**src/rtl/lzd_norm.sv**
```systemverilog
// lzd_norm: three-stage pipelined left normalizer steered by a registered leading-zero count.
// Emits a mantissa with bit 47 set, exponent EXP_BASE - count, and a sticky count/operand checker.
module lzd_norm #(
   parameter int EXP_BASE = 0,
   parameter int EXP_W    = 8
) (
   input  logic             clk,
   input  logic             reset,
   input  logic             scan_in0,
   input  logic             scan_en,
   input  logic             test_mode,
   output logic             scan_out0,
   input  logic             in_valid,
   output logic             in_ready,
   input  logic [47:0]      din,
   input  logic [5:0]       numz,
   output logic             out_valid,
   input  logic             out_ready,
   output logic [47:0]      mant,
   output logic [EXP_W-1:0] exp,
   output logic             zero,
   output logic             err
);
   localparam logic [5:0] CNT_ZERO = 6'd48;

   logic             adv;
   logic             unused_scan;

   logic             s1_valid_q, s1_zero_q, s1_nz_q, s1_bad_q;
   logic [5:0]       s1_cnt_q;
   logic [47:0]      s1_data_q;
   logic             s1_zero_d;
   logic [5:0]       s1_cnt_d;
   logic [47:0]      s1_data_d;

   logic             s2_valid_q, s2_zero_q, s2_nz_q, s2_bad_q;
   logic [5:0]       s2_cnt_q;
   logic [47:0]      s2_data_q;
   logic [47:0]      s2_shift16;
   logic [47:0]      s2_data_d;

   logic             out_valid_q, zero_q, err_q, err_pend_q;
   logic [47:0]      mant_q;
   logic [EXP_W-1:0] exp_q;
   logic [47:0]      s3_shift;
   logic [47:0]      mant_d;
   logic [EXP_W-1:0] exp_d;
   logic             mism_d;

   // The whole pipeline advances or stalls as one, so in_ready is just the output's freedom to move.
   assign adv         = ~out_valid_q | out_ready;
   assign in_ready    = adv;
   assign scan_out0   = 1'b0;
   assign unused_scan = scan_in0 ^ scan_en ^ test_mode;

   always_comb begin
      s1_zero_d = (numz >= CNT_ZERO);
      s1_cnt_d  = s1_zero_d ? CNT_ZERO : numz;
      s1_data_d = s1_zero_d ? 48'h0 : (numz[5] ? {din[15:0], 32'h0} : din);
   end

   always_comb begin
      s2_shift16 = s1_cnt_q[4] ? {s1_data_q[31:0], 16'h0} : s1_data_q;
      s2_data_d  = s2_shift16 << {s1_cnt_q[3:2], 2'b00};
   end

   // Checker judges the shifted value as computed; a bad count is reported, never corrected.
   always_comb begin
      s3_shift = s2_data_q << s2_cnt_q[1:0];
      mant_d   = s2_zero_q ? 48'h0 : s3_shift;
      exp_d    = s2_zero_q ? '0 : (EXP_W'(EXP_BASE) - EXP_W'(s2_cnt_q));
      mism_d   = s2_valid_q & ((~s2_zero_q & ~s3_shift[47]) | (s2_zero_q & s2_nz_q) | s2_bad_q);
   end

   always_ff @(posedge clk or posedge reset) begin
      if (reset) begin
         s1_valid_q  <= 1'b0;
         s1_zero_q   <= 1'b0;
         s1_nz_q     <= 1'b0;
         s1_bad_q    <= 1'b0;
         s1_cnt_q    <= '0;
         s1_data_q   <= '0;
         s2_valid_q  <= 1'b0;
         s2_zero_q   <= 1'b0;
         s2_nz_q     <= 1'b0;
         s2_bad_q    <= 1'b0;
         s2_cnt_q    <= '0;
         s2_data_q   <= '0;
         out_valid_q <= 1'b0;
         mant_q      <= '0;
         exp_q       <= '0;
         zero_q      <= 1'b0;
         err_q       <= 1'b0;
         err_pend_q  <= 1'b0;
      end else begin
         err_q      <= err_q | err_pend_q;
         err_pend_q <= adv & mism_d;
         if (adv) begin
            s1_valid_q  <= in_valid;
            s1_zero_q   <= s1_zero_d;
            s1_nz_q     <= |din;
            s1_bad_q    <= (numz > CNT_ZERO);
            s1_cnt_q    <= s1_cnt_d;
            s1_data_q   <= s1_data_d;
            s2_valid_q  <= s1_valid_q;
            s2_zero_q   <= s1_zero_q;
            s2_nz_q     <= s1_nz_q;
            s2_bad_q    <= s1_bad_q;
            s2_cnt_q    <= s1_cnt_q;
            s2_data_q   <= s2_data_d;
            out_valid_q <= s2_valid_q;
            mant_q      <= mant_d;
            exp_q       <= exp_d;
            zero_q      <= s2_zero_q;
         end
      end
   end

   assign out_valid = out_valid_q;
   assign mant      = mant_q;
   assign exp       = exp_q;
   assign zero      = zero_q;
   assign err       = err_q;
endmodule

```
**config.mk**
```make
export PLATFORM = ihp-sg13g2
export DESIGN_NAME = lzd_norm
export DESIGN_NICKNAME = d
export VERILOG_FILES = /design/src/rtl/lzd_norm.sv
export SDC_FILE = /design/constraint.sdc
export NUM_CORES = 1
export LEC_CHECK = 0
export ABC_AREA = 0
export ABC_CLOCK_PERIOD_IN_PS = 3820
export BUFFER_PORTS_ARGS = -buffer_cell sg13g2_buf_1
export CAP_MARGIN = 10
export CORE_MARGIN = 17
export CORE_UTILIZATION = 30
export DETAILED_ROUTE_END_ITERATION = 10
export PLACE_DENSITY_LB_ADDON = 0.25
export RECOVER_POWER = 100
export SLEW_MARGIN = 20
export SYNTH_ARGS = -nofsm -noshare
export SYNTH_HDL_FRONTEND = slang
export SYNTH_SLANG_ARGS = --single-unit
export TNS_END_PERCENT = 10
```
**constraint.sdc**
```tcl
create_clock -name clk -period 3.82 [get_ports clk]
set_input_delay 0.382 -clock clk [delete_from_list [all_inputs] [get_ports clk]]
set_output_delay 0.382 -clock clk [all_outputs]
set_load 0.005 [all_outputs]
```
==> reports/metrics.yaml, run 1 <==
die:
  die_y_microns: 274
  die_w_microns: 274
  die_area_sq_um: 75100
  tap_cells: 0
  core-area_sq_um: 56100
  initial_utilization: 0.308
  fp-row-count: 62
  pin_count: 122
power_and_ir_drop:
  p_per_area_nw_per_um2: 348
  ir_worst_vdd_mv: 4.34
  leakagePower_nw: 2390
  power_mw: 6.80
worst_setup_path:
  cp.required_ns: 4.08
  critical_path_class: "register to register"
  crit_path_start_kind: "register"
  cp.arrival_ns: 2.25
  critPathMaxFanout: 8
  end_kind: "register"
sta:
  maxSlewViolCount: 0
  finalCriticalPeriod_ns: 1.99
  rsz0062_at_grt: "no"
  setup-violations-final: 0
  fin_setup_tns_ns: 0
  timing.fmax_ghz: 0.504
  fanout_violations: 1
  fin_crit_sh: 0.520
  finalHoldViolations: 0
  skew_ns: 0.00796
  relSlewSlack: 0.860
  worstMarginPinSlew_ns: 0.352
drt:
  wl_metal2_mm: 17.8
  drc_errors: 0
  drtIter0Drc: 266
  metal4WireLength_microns: 269
  wire_per_inst_microns: 32.0
  antenna_left: 0
  via_per_inst: 6.30
  dr.pass1.iters: 4
  vias: 7241
  routed_wl_mm: 36.8
  wl_metal3_mm: 18.7
global_routing:
  grt_overflow_total: 0
  grt_pass1_vias: 7969
  grt_use_total: 0.0640
  grt_max_degree: 17
  grt_pass1_wl_mm: 55.8
  antenna_found_initial: 0
clock_tree:
  cts_buffer_depth: 3
  cts.repair.resized: 0
  cts_root_buf: "buf_8"
  clk_latency_ns: 0.38
  htreeDepth: 5
  cts_sinks: 175
  cts_tree: "built"
  postCtsSetupBuffers: 0
  cts_buffers: 49
  holdBufCountCts: 0
  clkTransAtPathRegs_ns: 0.03
final_layout:
  multi_input_area_sq_um: 7130
  diodes: 0
  area_delta_synth_final_pct: 13.1
  final_nets: 1198
  drive_gt1_frac: 0.0496
  final_cells: 1150
  regArea_sq_um: 8570
  nFillCells: 3622
  design_area_sq_um: 19600
synth:
  synth.distinct_cells: 33
  yosys.area.top_type: "dfrbpq_1"
  synth_flop_cell: "dfrbpq_1"
  ys_top_cells_by_area: "dfrbpq_1 (50%), mux2_1 (17%), a22oi_1 (5.8%), o21ai_1 (5.3%), nand2_1 (4.9%)"
  avgSynthCellArea_sq_um: 18.7
  syn_area_sq_um: 17300
  synthesis.nets: 984
  ys_ff_latch: 175
  ys_warn_count: 1
  synth_commonest_cells: "dfrbpq_1 (175), mux2_1 (162), nand2_1 (116)"
  syn_inst: 923
  yosysSeqAreaShare: 0.496
  synth_top_area_frac: 0.496
  synth_most_common_cell: "dfrbpq_1"
run:
  drv_cap: 0
run_status:
  violations: "max-fanout violations"
  status: "finished with violations"
placed_design:
  postPlaceCellArea_sq_um: 18000
  routabilityCongestion: 0.531
  portBuffers: 117
  dp.cells: 1086
  dp_hpwl_mm: 29.8
hold_path:
  hp-class: "input pin to register"
## metrics by stage
step / hold WS, ns / setup WS, ns / util
finish: 0.190 / 1.83 / 0.348
global route: 0.151 / 1.65 / 0.348
CTS: 0.161 / 1.83 / 0.349
detailed placement: 0.276 / 1.61 / 0.320
global placement: 0.272 / 1.63 / 0.320
floorplan: 0.260 / 0.257 / -
## flip-flops by register name, summed over array words and instances (netlist names)
| signal | flops |
|---|---|
| zero | 1 |
| s2_valid_q | 1 |
| s1_cnt_q | 6 |
| s2_data_q | 48 |
| s1_data_q | 48 |
| s2_cnt_q | 6 |
| s2_zero_q | 1 |
| mant | 48 |
| s1_zero_q | 1 |
| err | 1 |
| exp | 7 |
| s2_bad_q | 1 |
| err_pend_q | 1 |
| s1_valid_q | 1 |
| s1_nz_q | 1 |
| s1_bad_q | 1 |
| out_valid | 1 |
| s2_nz_q | 1 |
## area by class of cell
class	instances	area share
multi-input cells	577	0.364
tie cells	1	0.000371
clock buffers	49	0.0769
clock inverters	15	0.00418
inverters	92	0.0261
repair buffers	241	0.0895
flip-flops and latches	175	0.439
## power breakdown
part | internal (mW) | switching [mW] | total (mW)
registers | 3.17 | 0.252 | 3.42
clock network | 1.25 | 0.606 | 1.86
logic | 0.771 | 0.744 | 1.52
## worst max-delay path, cell delays in order, from the launching register on
cell and delay [ns]:
dfrbpq_1 0.18, nor2b_1 0.15, buf_1 0.17, buf_1 0.17, buf_1 0.17, buf_1 0.15
buf_1 0.17, buf_1 0.19, buf_1 0.16, buf_1 0.19, a22oi_1 0.12, inv_1 0.04
## path summary, 6_finish.rpt
path,depth (start not counted),slack [ns],to,start
min in group asynchronous,2,0.38,s2_valid_q,reset
setup reg to reg,11,1.83,mant[37],out_valid
hold reg to reg,2,0.28,s2_zero_q,s1_zero_q
max in group asynchronous,6,2.47,s1_data_q[42],reset
hold / removal,3,0.19,s1_data_q[19],din[19]
setup / recovery,11,1.83,mant[37],out_valid
## layout by cell type (no fill, tap or decap)
cell type / n
a21o_1: 14
a21oi_1: 11
a22oi_1: 93
and2_1: 1
buf_1: 241
buf_16: 16
buf_8: 33
dfrbpq_1: 175
inv_1: 104
inv_2: 2
inv_4: 1
mux2_1: 162
mux4_1: 11
nand2_1: 117
nand2b_1: 13
nand3_1: 5
nand3b_1: 4
nand4_1: 4
nor2_1: 8
nor2_2: 1
nor2b_1: 3
nor2b_2: 1
nor3_1: 5
nor3_2: 1
nor4_1: 15
nor4_2: 2
o21ai_1: 101
or2_1: 1
tielo: 1
xnor2_1: 4
## kinds of logic after synthesis
group	share of synthesized area
AOI/OAI and AO/OA	0.127
DFF	0.496
buffers and inverters	0.0907
and+or+nand+nor	0.0876
other	0.000420
xor gates and xnor gates	0.00336
muxes	0.194
## metal layers
metal   GRT usage  vias to the layer above  share of wire
Metal2      0.141                     3374           0.48
Metal3      0.117                       39           0.51
Metal5          0                        -              0
Metal4          0                        0         0.0073
Metal1          -                     3828              -
Note: power is estimated with default switching activity, not from simulation.
==> run 2: changes to the inputs <==
- ABC_CLOCK_PERIOD_IN_PS: 3820 -> 1800
- clock period: 3.82 -> 1.8 ns (I/O delays scaled with it)
==> run 2 against run 1 <==
Effect of this change: the run still ends with max-fanout violations unresolved; global-route usage grew 0.061 points; total power grew 110%; first-iteration DRC count grew 31%; final cell count grew 3.0%; combinational power grew 120%; critical path depth shrank 4; clock skew grew 0.00098 ns; register-to-register slack lost 1.6 ns; routed wire length grew 0.43%; worst setup slack lost 1.6 ns; critical path type unchanged; critical endpoint is now mant[33]; largest cell class unchanged.
==> reports/metrics.yaml, run 2 (synthesized netlist as in run 1, its figures left out) <==
sta:
  fin_crit_sh: 0.879  # +0.359
  worstMarginPinSlew_ns: 0.368  # +0.0165 ns
  maxSlewViolCount: 0  # unchanged
  finalCriticalPeriod_ns: 1.58  # -0.405 ns
  finalHoldViolations: 0  # unchanged
  skew_ns: 0.00894  # +0.000980 ns
  fanout_violations: 1  # unchanged
  holdWs_ns: 0.0244  # -0.165 ns
  relSlewSlack: 0.853  # -0.00658
  fin_setup_tns_ns: 0  # unchanged
  rsz0062_at_grt: "no"
  timing.fmax_ghz: 0.632  # +26%
  setup-violations-final: 0  # unchanged
drt:
  metal4WireLength_microns: 649  # +140%
  dr.pass1.iters: 4  # unchanged
  drc_errors: 0  # unchanged
  vias: 7407  # +2.3%
  wl_metal3_mm: 18.4  # -1.7%
  routed_wl_mm: 37.0  # +0.43%
  wl_metal2_mm: 17.9  # +0.52%
  drtIter0Drc: 348  # +31%
  via_per_inst: 6.25  # -0.73%
  wire_per_inst_microns: 31.2  # -2.5%
  antenna_left: 0  # unchanged
power_and_ir_drop:
  p_per_area_nw_per_um2: 724  # +110%
  power.share.sequential: 0.500  # -0.003
  switching_share: 0.236  # about the same
  cellInternalPower_mw: 11.1  # +110%
  ir_worst_vdd_mv: 12.7  # +190%
  p_switching_mw: 3.42  # +110%
  pwr-share-comb: 0.228  # +0.005
  leakagePower_nw: 2360  # -1.2%
  clockPowerShare: 0.272  # -0.002
global_routing:
  antenna_found_initial: 0  # unchanged
  grt_pass1_wl_mm: 56.1  # +0.66%
  grt_overflow_total: 0  # unchanged
  grt_use_total: 0.0646  # +0.000614
  grt_max_degree: 17  # unchanged
  grt_pass1_vias: 8100  # +1.6%
worst_setup_path:
  endpoint: "mant[33]"
  crit_start: "s2_cnt_q[1]"
  crit_path_start_kind: "register"
  reg2reg_from: "s2_cnt_q[1]"
  end_kind: "register"
  cp.required_ns: 2.06  # -2.02 ns
  critical_path_class: "register to register"
  reg2reg_to: "mant[33]"
  critPathMaxFanout: 8  # unchanged
  cp.arrival_ns: 1.84  # -0.41 ns
  reg2regPathDepth: 7  # -4
  rrSetupSlack_ns: 0.22  # -1.62 ns
die:
  tap_cells: 0  # unchanged
  die_w_microns: 274  # unchanged
  fp-row-count: 62  # unchanged
  initial_utilization: 0.308  # unchanged
  core-area_sq_um: 56100  # unchanged
  pin_count: 122  # unchanged
  die_area_sq_um: 75100  # unchanged
  die_y_microns: 274  # unchanged
placed_design:
  routabilityCongestion: 0.542  # +2.1%
  dp_hpwl_mm: 29.9  # +0.35%
  postPlaceCellArea_sq_um: 18200  # +1.2%
  portBuffers: 117  # unchanged
  dp.cells: 1099  # +1.2%
final_layout:
  design_area_sq_um: 20100  # +2.6%
  diodes: 0  # unchanged
  mostFrequentLayoutCells: "buf_1 (247), dfrbpq_1 (175), mux2_1 (162)"
  finish.utilization: 0.357  # +0.00892
  final_cells: 1185  # +3.0%
  nFillCells: 3634  # +0.33%
  final_nets: 1233  # +2.9%
  area_delta_synth_final_pct: 16.0
  drive_gt1_frac: 0.0557  # +0.00613
  final_common_cell: "buf_1"
hold_path:
  hp-class: "input pin to register"
clock_tree:
  htreeDepth: 5  # unchanged
  cts.repair.resized: 0  # unchanged
  cts_sinks: 175  # unchanged
  clk_latency_ns: 0.38  # about the same
  cts_tree: "built"
  cts_root_buf: "buf_8"
  clkTransAtPathRegs_ns: 0.03  # about the same
  cts_buffers: 49  # unchanged
  cts_buffer_depth: 3  # unchanged
run_status:
  status: "finished with violations"
  violations: "max-fanout violations"
run:
  drv_cap: 0  # unchanged
## run 2: timing repair
action | in CTS | in global routing
setup buffers | 0 | 0
hold endpoints to repair | 18 | 4
hold buffers | 18 | 4
## run 2: critical path, cell delays in order (launching register included)
cell and delay [ns]:
dfrbpq_1 0.32, buf_1 0.26, buf_1 0.18, buf_1 0.23
mux2_1 0.23, mux2_1 0.13, a22oi_1 0.08, inv_1 0.04
## run 2: routing by layer
metal,GRT usage,share of wire,up-vias
Metal5,0,0.00032,-
Metal4,0.000850,0.018,2
Metal3,0.116,0.50,81
Metal2,0.145,0.48,3411
Metal1,-,-,3913
## run 2: area by class of cell
| type | instances | area, sq um | share of cell area |
|---|---|---|---|
| clock inverter | 15 | 81.6 | 0.00407 |
| inverter | 92 | 513 | 0.0256 |
| sequential | 175 | 8570 | 0.428 |
| clock buffer | 49 | 1500 | 0.0750 |
| tie | 1 | 7.26 | 0.000362 |
| timing repair buffer | 276 | 2250 | 0.112 |
| multi-input combinational | 577 | 7120 | 0.355 |
## run 2: worst min-delay path by stage
stage | startpoint | slack [ns] | depth (start not counted) | to
after global placement | s1_valid_q | 0.27 | 2 | s2_valid_q
after global routing | numz[2] | 0.002 | 3 | s1_cnt_q[2]
final | numz[2] | 0.02 | 3 | s1_cnt_q[2]
after detailed placement | s1_zero_q | 0.28 | 2 | s1_zero_q
after floorplan | s2_nz_q | 0.26 | 2 | s2_nz_q
after CTS | din[20] | 0.000009 | 3 | s1_data_q[20]
## run 2: stage by stage
stage	worst slack (ns)	power [mW]
global route	0.0527	15.3
finish	0.219	14.5
floorplan	0.646	9.72
CTS	0.173	14.7
detailed placement	0.364	10.7
global placement	0.409	10.7
## run 2: power groups by stage
stage               Combinational (mW)  Sequential [mW]  Clock, mW
floorplan                         2.63             7.09          0
global placement                  3.32             7.34          0
detailed placement                3.35             7.34          0
CTS                               3.39             7.29       4.01
global route                      3.70             7.39       4.20
finish                            3.31             7.26       3.96
